==> src/rtl/ram_pkg.sv <==
`default_nettype none
// ============================================================================
// Module   : ram_pkg
// Purpose  : Shared widths, FSM encoding and grant IDs for the RAM arbiter.
// Revision : 1.0 - initial release
// ============================================================================
package ram_pkg;

  localparam int AW = 6;
  localparam int DW = 8;

  typedef enum logic [2:0] {
    IDLE = 3'd0,
    CMD  = 3'd1,
    WAIT = 3'd2,
    ACK  = 3'd3,
    CLR  = 3'd4
  } state_t;

  localparam logic GNT_A = 1'b0;
  localparam logic GNT_B = 1'b1;

endpackage
`default_nettype wire

==> src/rtl/rr_arb2.sv <==
`default_nettype none
// ============================================================================
// Module   : rr_arb2
// Purpose  : Two-input round-robin picker (combinational). On a tie the
//            requester that was not granted last wins.
// Revision : 1.0 - initial release
// ============================================================================
module rr_arb2
  import ram_pkg::*;
(
  input  logic req_a,
  input  logic req_b,
  input  logic last,
  output logic gnt_valid,
  output logic gnt_id
);

  // Pick a single requester directly; on a tie, flip away from the last grant
  always_comb begin
    gnt_valid = req_a | req_b;
    gnt_id    = GNT_A;
    if (req_a && req_b) begin
      gnt_id = (last == GNT_A) ? GNT_B : GNT_A;
    end else if (req_b) begin
      gnt_id = GNT_B;
    end
  end

endmodule
`default_nettype wire

==> src/rtl/ram_arbiter.sv <==
`default_nettype none
// ============================================================================
// Module   : ram_arbiter
// Purpose  : Round-robin arbiter / sequencer sharing one 64x8 single-port
//            synchronous RAM between requesters A and B, with whole-memory
//            clear. Each transaction runs IDLE -> CMD -> WAIT -> ACK.
// Revision : 1.0 - initial release
// ============================================================================
module ram_arbiter #(
  parameter int AW = ram_pkg::AW,
  parameter int DW = ram_pkg::DW
) (
  input  logic          clk,
  input  logic          rst,
  input  logic          a_req,
  input  logic          a_we,
  input  logic [AW-1:0] a_addr,
  input  logic [DW-1:0] a_wdata,
  output logic          a_ack,
  output logic [DW-1:0] a_rdata,
  input  logic          b_req,
  input  logic          b_we,
  input  logic [AW-1:0] b_addr,
  input  logic [DW-1:0] b_wdata,
  output logic          b_ack,
  output logic [DW-1:0] b_rdata,
  input  logic          clr_req,
  output logic          clr_done,
  output logic          ram_rst,
  output logic          ram_we,
  output logic [AW-1:0] ram_addr,
  output logic [DW-1:0] ram_din,
  input  logic [DW-1:0] ram_dout
);

  import ram_pkg::*;

  state_t r_state;
  logic   r_last;   // requester granted most recently
  logic   r_who;    // requester owning the transaction in flight
  logic   r_we;     // latched direction of the transaction in flight
  logic   w_gnt_valid;
  logic   w_gnt_id;

  rr_arb2 u_rr_arb2 (
    .req_a     (a_req),
    .req_b     (b_req),
    .last      (r_last),
    .gnt_valid (w_gnt_valid),
    .gnt_id    (w_gnt_id)
  );

  // Sequencer: address and write data are latched straight into ram_addr /
  // ram_din on the IDLE->CMD edge and then held, so they double as the latched
  // request fields and keep the RAM read register stable through WAIT/ACK.
  always_ff @(posedge clk or posedge rst) begin
    if (rst) begin
      r_state  <= IDLE;
      r_last   <= GNT_B;
      r_who    <= GNT_A;
      r_we     <= 1'b0;
      a_ack    <= 1'b0;
      b_ack    <= 1'b0;
      a_rdata  <= '0;
      b_rdata  <= '0;
      clr_done <= 1'b0;
      ram_rst  <= 1'b0;
      ram_we   <= 1'b0;
      ram_addr <= '0;
      ram_din  <= '0;
    end else begin
      a_ack    <= 1'b0;
      b_ack    <= 1'b0;
      clr_done <= 1'b0;
      ram_rst  <= 1'b0;
      ram_we   <= 1'b0;
      case (r_state)
        IDLE: begin
          if (clr_req) begin
            ram_rst  <= 1'b1;
            clr_done <= 1'b1;
            r_state  <= CLR;
          end else if (w_gnt_valid) begin
            r_who    <= w_gnt_id;
            r_last   <= w_gnt_id;
            r_we     <= (w_gnt_id == GNT_B) ? b_we    : a_we;
            ram_we   <= (w_gnt_id == GNT_B) ? b_we    : a_we;
            ram_addr <= (w_gnt_id == GNT_B) ? b_addr  : a_addr;
            ram_din  <= (w_gnt_id == GNT_B) ? b_wdata : a_wdata;
            r_state  <= CMD;
          end
        end
        CMD: begin
          r_state <= WAIT;
        end
        WAIT: begin
          // RAM read register now holds the addressed word
          if (!r_we) begin
            if (r_who == GNT_B) b_rdata <= ram_dout;
            else                a_rdata <= ram_dout;
          end
          if (r_who == GNT_B) b_ack <= 1'b1;
          else                a_ack <= 1'b1;
          r_state <= ACK;
        end
        ACK: begin
          r_state <= IDLE;
        end
        CLR: begin
          r_state <= IDLE;
        end
        default: begin
          r_state <= IDLE;
        end
      endcase
    end
  end

endmodule
`default_nettype wire
==> config.mk <==
export PLATFORM = ihp-sg13g2
export DESIGN_NAME = ram_arbiter
export DESIGN_NICKNAME = d
export VERILOG_FILES = /design/src/rtl/ram_pkg.sv /design/src/rtl/rr_arb2.sv /design/src/rtl/ram_arbiter.sv
export SDC_FILE = /design/constraint.sdc
export NUM_CORES = 1
export LEC_CHECK = 0
export BUFFER_PORTS_ARGS = -buffer_cell sg13g2_buf_2
export CORE_ASPECT_RATIO = 1.1
export CORE_MARGIN = 25
export CORE_UTILIZATION = 44
export CTS_CLUSTER_SIZE = 4
export DETAILED_ROUTE_END_ITERATION = 6
export GPL_TIMING_DRIVEN = 0
export HOLD_SLACK_MARGIN = 0.12
export PLACE_DENSITY = 0.84
export SYNTH_ARGS = -nofsm -noshare
export SYNTH_HDL_FRONTEND = slang
export SYNTH_SLANG_ARGS = --single-unit
==> constraint.sdc <==
create_clock -name clk -period 0.9 [get_ports clk]
set_input_delay 0.045 -clock clk [delete_from_list [all_inputs] [get_ports clk]]
set_output_delay 0.045 -clock clk [all_outputs]
set_load 0.05 [all_outputs]
Yosys cells after proc, flatten, opt, wreduce, memory -nomap -nowiden
Cells that the tools add are included.

Register bits after elaboration: 40. Bits of input ports: 43. Output and inout port bits: 35. Word-level logic and storage cells: 42.

Eq/ne operators: 3. Muxes and demuxes: 18. Bitwise operators: 4. Reduce and logical (&&, ||, !) cells: 5.

Operators with widths (count): $mux W1 (13); $pmux W3 S3 (1); $reduce_and A3 Y1 (3); $mux W8 (1); $mux W3 (2); $mux W6 (1); $eq A3 B1 Y1 const B (1); $eq A3 B2 Y1 const B (1); $logic_not A3 Y1 (1); $ne A3 B2 Y1 const B (1); $not A1 Y1 (3); $logic_and A1 B1 Y1 (1); $or A1 B1 Y1 (1).

Longest topological paths before layout
Gate-level depths: netlist (run 1).

Word-level depth: 6. Mapped depth: 6. Gate-level depth less buffers: 4.

By module
A second synthesis (run 1) with hierarchy kept.

Cells, all modules: 117. Area, all modules: 3102.6 um^2.

By module, submodules not included: ram_arbiter (instances 1, cells each 114, area an instance 3079.0 um^2, seq. area each 1959.6 um^2); rr_arb2 (instances 1, cells each 3, area an instance 23.6 um^2, seq. area each 0.0 um^2).

Worst setup path after synthesis (run 1)
OpenSTA, ideal clock, no wires.

Path kind: register to register. Start point: register r_state[2]. End point: register ram_addr[5]. Data arrival time: 0.817 ns. Slack: -0.040 ns. Cell stages (with the launch flop): 6. Period minus slack after synthesis: 0.940 ns. Cells stage by stage: dfrbpq_1 -> or2_2 -> nor4_2 -> buf_8 -> buf_16 -> mux2_1.

Word-level cells in the longest chain between the ends: 2.

RTL lines: start, declared (line ram_arbiter.sv:38) `state_t r_state;`; start signal, assigned (line ram_arbiter.sv:58) `r_state <= IDLE;`; start signal, assigned (line ram_arbiter.sv:82) `r_state <= CLR;`; start signal, assigned (line ram_arbiter.sv:90) `r_state <= CMD;`; $logic_not A3 Y1 (line ram_arbiter.sv:77) `case (r_state)`; $reduce_and A3 Y1 (no source line); end signal, assigned (line ram_arbiter.sv:88) `ram_addr <= (w_gnt_id == GNT_B) ? b_addr : a_addr;`; end, declared (line ram_arbiter.sv:31) `output logic [AW-1:0] ram_addr,`.

Every way passes these cells. A chain may end at the register's enable or synchronous reset.

Worst setup path after layout (run 1)
Start point: register r_state[2]. End point: register ram_din[3].

Word-level cells in the longest chain between the ends: 2.

RTL lines: $logic_not A3 Y1 (line ram_arbiter.sv:77); $reduce_and A3 Y1 (no source line); end signal, assigned (line ram_arbiter.sv:89) `ram_din <= (w_gnt_id == GNT_B) ? b_wdata : a_wdata;`; end, declared (line ram_arbiter.sv:32) `output logic [DW-1:0] ram_din,`.

Every way passes these cells.

==> results by group, run 1 <==
Floorplanning
  • I/O Pins: 78
  • Die Span X: 131 µm
  • Total die area: 18200 µm²
  • Initial Util: 45.4%
  • # Taps: 0
  • Core area: 6970 µm²
  • Die Ht: 139 µm
  • Rows: 23

Yosys
  • Synthesis Warnings: 1
  • Simple-Gate Fraction of Synth Area: 4.99%
  • Synth top cells by count: 40 x dfrbpq_1, 40 x mux2_1, 7 x mux2_2, 4 x inv_1, 3 x nor2_1
  • Synthesized Nets: 158
  • Ys flop type: dfrbpq_1
  • Largest cells by area after synthesis: dfrbpq_1 62%, mux2_1 23%, mux2_2 4.4%
  • Mux share of post-synthesis cell area: 27.4%
  • Synth area leader: dfrbpq_1
  • Yosys top cell area share: 62.0%
  • Synthesized area per cell: 27.5 µm²
  • Sequential share of the synthesized area: 62.0%
  • Xor/xnor share of the synthesized area: 0.459%
  • Post-synthesis cell type count: 22
  • Synth Cell Area: 3160 µm²
  • Post-synthesis compound-gate area fraction: 0.574%
  • Synth Register Bits: 40
  • Largest family of logic cells by synthesized area: multiplexers
  • Syn Inst Count: 115

Global routing
  • Number of global-route vias before repair: 1557
  • First-pass GRT wire length: 11.7 mm
  • Overflow after GRT: 0
  • Pin count of the biggest net entering global routing: 9
  • Initial antenna violation count: 0
  • Gr usage total: 6.01%

Status
  • Failing checks: setup timing
  • Status: finished, violations left

Setup path
  • Critical Path, Cell by Cell: or2_2 -> nor4_2 -> buf_8 -> buf_16 -> buf_16 -> buf_16 -> mux2_1
  • Critical-path maximum fanout: 8
  • Critical Path Start Type: register
  • Critical Path Slowest Stage Cell: dfrbpq_2
  • Delay of the slowest critical-path stage: 0.19 ns
  • CP bufs+invs: 4
  • WP depth: 7
  • WS Path Type: reg2reg
  • Reg-to-reg startpoint: r_state[2]$_DFFE_PP0P_
  • Crit path arrival time: 1.16 ns
  • R2R Path End: ram_din[3]$_DFFE_PP0P_
  • CP Capture Type: register
  • R2R setup slack: -0.16 ns
  • Required @ worst endpoint: 1.01 ns
  • End point of the critical path: ram_din[3]$_DFFE_PP0P_
  • Worst Reg-to-Reg Cells: 7
  • Delay-heaviest family, CP: buffers and inverters
  • Critical path startpoint: r_state[2]$_DFFE_PP0P_
  • Cell mode on critical path: buf_16

CTS
  • CTS max path bufs: 2
  • Root Buffer Master: buf_4
  • H-tree levels: 3
  • CTS tree: done
  • Num CTS Buffers: 9
  • CTS clock-pin slew for the worst setup and hold paths: 0.04 ns
  • Worst-skew pair later-pin latency: 0.22 ns
  • CTS Sinks: 40

STA
  • Slew @ Worst Pin: 0.226 ns
  • Minimum clock period: 1.06 ns
  • Final WS setup: -0.157 ns
  • Fin. Hold Viols: 0
  • RSZ-0062 raised after global routing: true
  • Final setup TNS: -3.39 ns
  • Highest Clock Rate: 946 MHz
  • Max Slew Vio Count: 0
  • Max-fanout violation count: 0
  • # setup viols final: 36
  • Clk_skew: 0.00350 ns
  • Period utilization: 117%
  • Slew HR: 91.0%

Routing
  • Post-route DRC: 0
  • Initial detailed-routing violation count: 87
  • Avg WL per Cell: 29.6 µm
  • Drt pass-1 iters: 6
  • Post-route ant nets: 0
  • Via density: 5.09
  • Total Routed Length: 7.96 mm
  • Vias: 1368

Run
  • Max cap viols: 0

Worst hold path
  • Min-delay worst type: in2reg
  • Hold path start: a_wdata[3]

Cells and area
  • Fillers: 279
  • Ratio of cells with drive above 1 in the final layout: 43.5%
  • Antenna cells: 0
  • Nets: 308
  • Area delta synth->final: 57.9%

Placement
  • Hpwl dp: 5.58 mm
  • IO Port Bufs: 77
  • Placer Congestion: 0.555

Power
  • Pint: 5.55 mW
  • Switching power: 2.61 mW
  • Total power: 8.16 mW
  • Worst VDD drop: 0.0209 V
  • LEAKAGE: 180 nW
  • Switching share of power: 32.0%
  • Logic gate share of total power: 42.2%
  • Power density cells: 1640 nW/µm²
  • Register share of total power: 47.4%
  • Clock power frac: 10.3%
-- final cells by class --
type	instances	area (µm²)	share of cell area, %
plain buffers	6	138	2.76
inverters	4	25.4	0.509
multi-input cells	65	1060	21.2
clock buffers	15	174	3.49
repair buffers	139	1630	32.7
flip-flops and latches	40	1960	39.3
-- through the flow --
step | cell area (µm²) | utilization, % | instances | worst slack (ns) | hold WS (ns)
after floorplan | 3170 | - | 115 | -0.0367 | 0.144
after global placement | 3860 | 55.5 | 192 | -0.119 | 0.228
after detailed placement | 3930 | 56.4 | 201 | -0.616 | 0.231
after CTS | 4950 | 71.0 | 267 | -0.187 | 0.106
after global routing | 4990 | 71.6 | 269 | -0.196 | 0.107
final | 4990 | 71.6 | 269 | -0.157 | 0.114
-- placed cells by master (no fill, tap or decap), drive strengths merged --
master / count
dfrbpq: 40
nor3: 3
o21ai: 2
mux2: 47
nand2b: 2
or2: 1
buf: 123
inv: 4
and2: 1
xnor2: 1
nand2: 2
nor4: 1
dlygate4sd3: 37
and3: 1
nor2: 4
-- kinds of logic after synthesis --
group	count (synthesis)
multiplexers	47
flip-flops	40
AND/OR/NAND/NOR	15
buffers and inverters	10
AO/OA/AOI/OAI	2
XOR/XNOR	1
-- power by group through the flow --
stage                     clock [mW]  combinational (mW)  sequential [mW]
after floorplan                    0                1.00             5.02
after global placement             0                2.97             3.88
after detailed placement           0                3.04             3.90
after CTS                      0.858                3.45             3.88
after global routing           0.920                3.62             3.95
final                          0.844                3.45             3.87
-- worst reg2reg max path, delay by kind of cell (launching register included) --
kind	cells	stage delay, ns
buf+inv	4	0.32
simple gates	2	0.29
flops	1	0.19
mux	1	0.15
-- registers in the layout, indices dropped and copies added, names as in the netlist --
register  count
a_ack         1
a_rdata       8
b_ack         1
b_rdata       8
r_last        1
r_state       3
r_we          1
r_who         1
ram_addr      6
ram_din       8
ram_rst       1
ram_we        1
-- layer usage --
metal	vias up	GRT usage, %	routed length, µm
Metal1	743	-	-
Metal5	-	0	0
Metal3	22	9.58	3640
Metal4	0	0.100	133
Metal2	603	15.0	4180
-- how the worst min path moves through the flow --
stage,endpoint,slack [ns],cells after the start
6_report,ram_din[3]$_DFFE_PP0P_,0.11,3
5_1_grt,ram_din[3]$_DFFE_PP0P_,0.11,3
4_1_cts,ram_din[3]$_DFFE_PP0P_,0.11,3
3_5_place_dp,r_state[2]$_DFFE_PP0P_,0.23,3
3_3_place_gp,r_state[2]$_DFFE_PP0P_,0.23,3
2_1_floorplan,ram_rst$_DFF_PP0_,0.14,2
-- repair_timing --
| action | in CTS | in global routing |
|---|---|---|
| setup buffers | 16 | 0 |
| hold buffers | 35 | 2 |
| gates resized for setup | 19 | 1 |
| endpoints found under the hold margin | 32 | 2 |
| endpoints found under the setup margin | 27 | 36 |
| pin swaps | 4 | 5 |
No activity file was read; power rests on OpenSTA's default activity.
==> run 2: changes to the inputs <==
--- a/config.mk
+++ b/config.mk
@@ -14,6 +14,7 @@
 export GPL_TIMING_DRIVEN = 0
 export HOLD_SLACK_MARGIN = 0.12
 export PLACE_DENSITY = 0.84
+export RECOVER_POWER = 50
 export SYNTH_ARGS = -nofsm -noshare
 export SYNTH_HDL_FRONTEND = slang
 export SYNTH_SLANG_ARGS = --single-unit
==> run 2 against run 1 <==
The run still ends with setup timing unresolved. First-iteration DRC count stayed put. Utilization hardly changed. Cell area hardly changed. Via count stayed put. Fmax stayed put. Non-clock buffer count stayed put. Flip-flop and latch count stayed put. Worst setup slack stayed put. Clock skew stayed put. Clock power hardly changed. Count of clock-buffer cells in the layout stayed put. Critical path type unchanged.
==> results by group, run 2 (synthesis results as in run 1) <==
Cells and area
  • Commonest non-fill, non-tap cell in the layout: buf_2
  • Fillers: 278 (-0.36%)
  • Most frequent cells in the layout: 81 x buf_2, 40 x mux2_1, 38 x dfrbpq_1
  • Nets: 308 (unchanged)
  • Top flop regs: a_rdata (8), b_rdata (8), ram_din (8)
  • Area delta synth->final: 57.8% (about the same)
  • Final instance area: 4990 µm² (about the same)
  • Ratio of cells with drive above 1 in the final layout: 43.1% (-0.37 points)
  • Antenna cells: 0 (unchanged)

Setup path
  • Critical Path, Cell by Cell: or2_2 -> nor4_2 -> buf_8 -> buf_16 -> buf_16 -> buf_16 -> mux2_1
  • R2R setup slack: -0.16 ns (about the same)
  • Delay of the slowest critical-path stage: 0.19 ns (about the same)
  • Critical Path Slowest Stage Cell: dfrbpq_2
  • CP Capture Type: register
  • Worst Reg-to-Reg Cells: 7 (unchanged)
  • WS Path Type: reg2reg
  • R2R Path End: ram_din[3]$_DFFE_PP0P_
  • Cell mode on critical path: buf_16
  • Crit path arrival time: 1.16 ns (about the same)
  • Critical-path maximum fanout: 8 (unchanged)
  • Critical Path Start Type: register
  • Required @ worst endpoint: 1.01 ns (about the same)
  • Reg-to-reg startpoint: r_state[2]$_DFFE_PP0P_

Global routing
  • Overflow after GRT: 0 (unchanged)
  • Gr usage total: 6.01% (unchanged)
  • Pin count of the biggest net entering global routing: 9 (unchanged)
  • Initial antenna violation count: 0 (unchanged)
  • Number of global-route vias before repair: 1557 (unchanged)
  • First-pass GRT wire length: 11.7 mm (unchanged)

STA
  • Final WS setup: -0.157 ns (unchanged)
  • Slew HR: 91.0% (unchanged)
  • Clk_skew: 0.00350 ns (unchanged)
  • Period utilization: 117% (unchanged)
  • # setup viols final: 36 (unchanged)
  • Max Slew Vio Count: 0 (unchanged)
  • Slew @ Worst Pin: 0.226 ns (unchanged)
  • Minimum clock period: 1.06 ns (unchanged)
  • Fin. Hold Viols: 0 (unchanged)
  • Highest Clock Rate: 946 MHz (unchanged)
  • RSZ-0062 raised after global routing: true
  • Hold_ws: 0.114 ns (unchanged)
  • Max-fanout violation count: 0 (unchanged)

Floorplanning
  • Initial Util: 45.4% (unchanged)
  • Rows: 23 (unchanged)
  • Die Ht: 139 µm (unchanged)
  • I/O Pins: 78 (unchanged)
  • Total die area: 18200 µm² (unchanged)
  • # Taps: 0 (unchanged)
  • Core area: 6970 µm² (unchanged)
  • Die Span X: 131 µm (unchanged)

Routing
  • Drt pass-1 iters: 6 (unchanged)
  • Vias: 1368 (unchanged)
  • Avg WL per Cell: 29.6 µm (unchanged)
  • Post-route ant nets: 0 (unchanged)
  • Total Routed Length: 7.96 mm (unchanged)
  • Via density: 5.09 (unchanged)
  • Initial detailed-routing violation count: 87 (unchanged)
  • Post-route DRC: 0 (unchanged)

Placement
  • Hpwl dp: 5.58 mm (unchanged)
  • Placer Congestion: 0.555 (unchanged)
  • IO Port Bufs: 77 (unchanged)
  • Post-DP Area: 3930 µm² (unchanged)

CTS
  • Worst-skew pair later-pin latency: 0.22 ns (about the same)
  • CTS tree: done
  • Root Buffer Master: buf_4
  • CTS Sinks: 40 (unchanged)
  • CTS clock-pin slew for the worst setup and hold paths: 0.04 ns (about the same)
  • CTS max path bufs: 2 (unchanged)
  • H-tree levels: 3 (unchanged)
  • Num CTS Buffers: 9 (unchanged)

Status
  • Failing checks: setup timing
  • Status: finished, violations left

Power
  • Power density cells: 1640 nW/µm² (about the same)
  • Worst VDD drop: 0.0209 V (unchanged)
  • LEAKAGE: 181 nW (+0.18%)

Worst hold path
  • Hold path depth: 3 (unchanged)
  • Min-delay worst type: in2reg
  • Min-Delay Endpoint: ram_din[3]$_DFFE_PP0P_
  • Hold path start: a_wdata[3]

Run
  • Max cap viols: 0 (unchanged)
[run 2: worst max-delay path, delay by kind of cell (launching register included)]
family                 cells  cell delay, ns
buffers and inverters      4            0.32
AND/OR/NAND/NOR            2            0.29
flip-flops                 1            0.19
multiplexers               1            0.15
[run 2: through the flow]
stage / setup WS (ns) / total power, mW / utilization, % / setup TNS (ns) / std cells
final: -0.157 / 8.16 / 71.6 / -3.39 / 269
after global routing: -0.196 / 8.49 / 71.6 / -5.27 / 269
after CTS: -0.187 / 8.19 / 71.0 / -3.96 / 267
after detailed placement: -0.616 / 6.94 / 56.4 / -8.73 / 201
after global placement: -0.119 / 6.85 / 55.5 / -1.73 / 192
after floorplan: -0.0367 / 6.02 / - / -0.327 / 115
[run 2: how the worst max path moves through the flow]
stage | startpoint | to | slack [ns] | cells past startpoint
2_1_floorplan | r_state[2]$_DFFE_PP0P_ | ram_addr[5]$_DFFE_PP0P_ | -0.04 | 5
3_3_place_gp | r_state[1]$_DFFE_PP0P_ | a_rdata[1]$_DFFE_PP0P_ | -0.12 | 3
3_5_place_dp | r_state[0]$_DFFE_PP0P_ | ram_din[0]$_DFFE_PP0P_ | -0.62 | 7
4_1_cts | r_state[0]$_DFFE_PP0P_ | ram_din[3]$_DFFE_PP0P_ | -0.19 | 7
5_1_grt | r_state[2]$_DFFE_PP0P_ | ram_din[3]$_DFFE_PP0P_ | -0.20 | 7
6_report | r_state[2]$_DFFE_PP0P_ | ram_din[3]$_DFFE_PP0P_ | -0.16 | 7
[run 2: area by class of cell]
class | count | area [µm²] | area share [%]
Sequential cell | 40 | 1960 | 39.4
Multi-Input combinational cell | 65 | 1060 | 21.2
Inverter | 4 | 23.6 | 0.473
Timing Repair Buffer | 139 | 1630 | 32.7
Clock buffer | 15 | 174 | 3.49
Buffer | 6 | 138 | 2.76
[run 2: timing repair]
action | in CTS | in global routing
pin swaps | 4 | 5
resized for setup | 19 | 1
hold endpoints to repair | 32 | 2
setup buffers | 16 | 0
hold buffers | 35 | 2
setup endpoints to repair | 27 | 36
[run 2: routing by layer]
metal   wire length [µm]  global-route usage [%]
Metal5                 0                       0
Metal2              4180                    15.0
Metal4               133                   0.100
Metal3              3640                    9.58
[run 2: power by group]
part           total [mW]  switching [mW]  internal [mW]
logic                3.45            1.91           1.54
clock network       0.844           0.403          0.441
registers            3.87           0.298           3.57
total                8.16            2.61           5.55
==> run 3: changes to the inputs <==
--- a/config.mk
+++ b/config.mk
@@ -5,15 +5,14 @@
 export SDC_FILE = /design/constraint.sdc
 export NUM_CORES = 1
 export LEC_CHECK = 0
-export BUFFER_PORTS_ARGS = -buffer_cell sg13g2_buf_2
 export CORE_ASPECT_RATIO = 1.1
 export CORE_MARGIN = 25
-export CORE_UTILIZATION = 44
+export CORE_UTILIZATION = 54
 export CTS_CLUSTER_SIZE = 4
 export DETAILED_ROUTE_END_ITERATION = 6
-export GPL_TIMING_DRIVEN = 0
+export DONT_BUFFER_PORTS = 1
 export HOLD_SLACK_MARGIN = 0.12
-export PLACE_DENSITY = 0.84
+export PLACE_DENSITY = 0.83
 export RECOVER_POWER = 50
 export SYNTH_ARGS = -nofsm -noshare
 export SYNTH_HDL_FRONTEND = slang
==> run 3 against run 2 <==
The run still ends with setup timing unresolved. Fmax is 9.2% higher. Critical path depth decreased by 2. Cell area is 13% lower. Worst setup slack gained 0.089 ns. Final cell count decreased by 19%. Total power shrank 6.6%. Sequential power grew 2%. First-iteration DRC count is 24% lower. Critical path type unchanged. Highest routed layer unchanged.
==> results by group, run 3 (synthesis results as in run 1) <==
Status
  • Status: finished, violations left
  • Failing checks: setup timing

Floorplanning
  • Die Ht: 130 µm (-6.2%)
  • Die Span X: 123 µm (-6.0%)
  • Rows: 20 (-13%)
  • Initial Util: 57.7% (+12 points)
  • Total die area: 16000 µm² (-12%)
  • I/O Pins: 78 (unchanged)
  • Core area: 5480 µm² (-21%)
  • # Taps: 0 (unchanged)

Power
  • LEAKAGE: 116 nW (-36%)
  • Power density cells: 1760 nW/µm² (+7.7%)
  • Worst VDD drop: 0.0177 V (-15%)

Worst hold path
  • Hold path start: a_wdata[5]
  • Min-delay worst type: in2reg

Routing
  • Vias: 1211 (-11%)
  • Wl on Metal2: 4.16 mm (-0.45%)
  • Total Routed Length: 7.17 mm (-9.9%)
  • Post-route ant nets: 0 (unchanged)
  • Initial detailed-routing violation count: 66 (-24%)
  • Via density: 5.56 (+9.2%)
  • Drt pass-1 iters: 4 (-2)
  • Avg WL per Cell: 32.9 µm (+11%)
  • Metal3 WL: 3.00 mm (-18%)
  • Post-route DRC: 0 (unchanged)
  • Metal4 WL: 12 µm (-91%)

STA
  • Minimum clock period: 0.968 ns (-0.0894 ns)
  • Period utilization: 108% (-9.9 points)
  • Highest Clock Rate: 1030 MHz (+9.2%)
  • Slew @ Worst Pin: 0.235 ns (+0.00830 ns)
  • Hold_ws: 0.0776 ns (-0.0363 ns)
  • RSZ-0062 raised after global routing: true
  • # setup viols final: 24 (-33%)
  • Max-fanout violation count: 0 (unchanged)
  • Max Slew Vio Count: 0 (unchanged)
  • Slew HR: 90.6% (-0.33 points)
  • Fin. Hold Viols: 0 (unchanged)
  • Final WS setup: -0.0675 ns (+0.0894 ns)
  • Clk_skew: 0.00404 ns (+0.000538 ns)

Global routing
  • Initial antenna violation count: 0 (unchanged)
  • First-pass GRT wire length: 10.6 mm (-9.6%)
  • Pin count of the biggest net entering global routing: 9 (unchanged)
  • Overflow after GRT: 0 (unchanged)
  • Gr usage total: 6.13% (+0.12 points)
  • Number of global-route vias before repair: 1343 (-14%)

Cells and area
  • Area delta synth->final: 36.9%
  • Top flop regs: a_rdata (8), b_rdata (8), ram_din (8)
  • Area of the multi-input gates: 1060 µm² (unchanged)
  • Register area: 1970 µm² (about the same)
  • Final instance area: 4330 µm² (-13%)
  • Antenna cells: 0 (unchanged)
  • Nets: 257 (-17%)
  • Most frequent cells in the layout: 51 x buf_1, 40 x mux2_1, 39 x dlygate4sd3_1
  • Ratio of cells with drive above 1 in the final layout: 16.1% (-27 points)
  • Fillers: 182 (-35%)
  • Commonest non-fill, non-tap cell in the layout: buf_1

CTS
  • H-tree levels: 3 (unchanged)
  • Num CTS Buffers: 9 (unchanged)
  • CTS tree: done
  • CTS max path bufs: 2 (unchanged)
  • Post-CTS Hold Fix Bufs: 39 (+11%)
  • CTS clock-pin slew for the worst setup and hold paths: 0.04 ns (about the same)
  • Root Buffer Master: buf_4
  • CTS Sinks: 40 (unchanged)
  • Worst-skew pair later-pin latency: 0.22 ns (about the same)

Setup path
  • Required @ worst endpoint: 1.00 ns (about the same)
  • CP Capture Type: register
  • Critical-path maximum fanout: 7 (-1)
  • Critical path startpoint: r_state[0]$_DFFE_PP0P_
  • Critical Path Start Type: register
  • Crit path arrival time: 1.07 ns (-0.09 ns)
  • Reg-to-reg startpoint: r_state[0]$_DFFE_PP0P_
  • WS Path Type: reg2reg

Placement
  • IO Port Bufs: 0 (-100%)
  • Post-DP Area: 3460 µm² (-12%)
  • Hpwl dp: 5.24 mm (-6.2%)
  • Placer Congestion: 0.537 (-3.2%)

Run
  • Max cap viols: 0 (unchanged)
==> run 3: cell types whose count changed in the layout (fill, tap and decap cells not counted) <==
| cell | previous run | this run |
|---|---|---|
| buf_1 | 22 | 51 |
| buf_16 | 3 | 0 |
| buf_2 | 81 | 5 |
| buf_4 | 10 | 11 |
| buf_8 | 7 | 3 |
| dfrbpq_1 | 38 | 37 |
| dfrbpq_2 | 2 | 3 |
| dlygate4sd3_1 | 37 | 39 |
==> run 3: layer usage <==
metal	share of wire, %	GRT usage, %	up-vias
Metal5	0	0	-
Metal4	0.17	0	0
Metal3	42	9.19	4
Metal2	58	16.1	570
Metal1	-	-	637
==> run 3: critical path, stage by stage (launching register included) <==
cell	delay, ns
dfrbpq_2	0.19
or2_2	0.14
nor4_2	0.14
buf_2	0.13
buf_8	0.09
mux2_2	0.17
==> run 3: what timing repair did <==
item,4_1_cts,5_1_grt
pin swaps,3,4
setup endpoints to repair,24,35
endpoints found under the hold margin,41,1
gates resized for setup,4,3
setup buffers,0,3
==> run 3: worst paths after layout <==
| path | to | depth (start not counted) | slack [ns] |
|---|---|---|---|
| setup / recovery | ram_din[5]$_DFFE_PP0P_ | 5 | -0.07 |
| hold / removal | ram_din[5]$_DFFE_PP0P_ | 2 | 0.08 |
| setup reg to reg | ram_din[5]$_DFFE_PP0P_ | 5 | -0.07 |
| hold reg to reg | a_ack$_DFF_PP0_ | 1 | 0.30 |
| max in group asynchronous | ram_addr[1]$_DFFE_PP0P_ | 4 | 0.29 |
| min in group asynchronous | a_rdata[2]$_DFFE_PP0P_ | 2 | 0.24 |
==> run 3: final cells by class <==
class                           instances  area share, %
Timing Repair Buffer                   94           25.6
Inverter                                4          0.545
Clock buffer                           15           4.03
Multi-Input combinational cell         65           24.4
Sequential cell                        40           45.4
==> run 3: metrics by stage <==
stage	setup TNS (ns)	std cells	power, mW	util, %	setup WS, ns
after floorplan	-0.327	115	6.02	-	-0.0367
after global placement	-0.846	159	6.58	62.9	-0.0742
after detailed placement	-1.25	161	6.67	63.1	-0.101
after CTS	-1.49	215	7.63	78.3	-0.102
after global routing	-2.51	218	7.96	79.0	-0.113
final	-0.720	218	7.62	79.0	-0.0675
==> run 3: power by group <==
group / switching, mW / internal (mW)
logic: 1.76 / 1.10
registers: 0.351 / 3.58
clock network: 0.391 / 0.441
total: 2.50 / 5.12
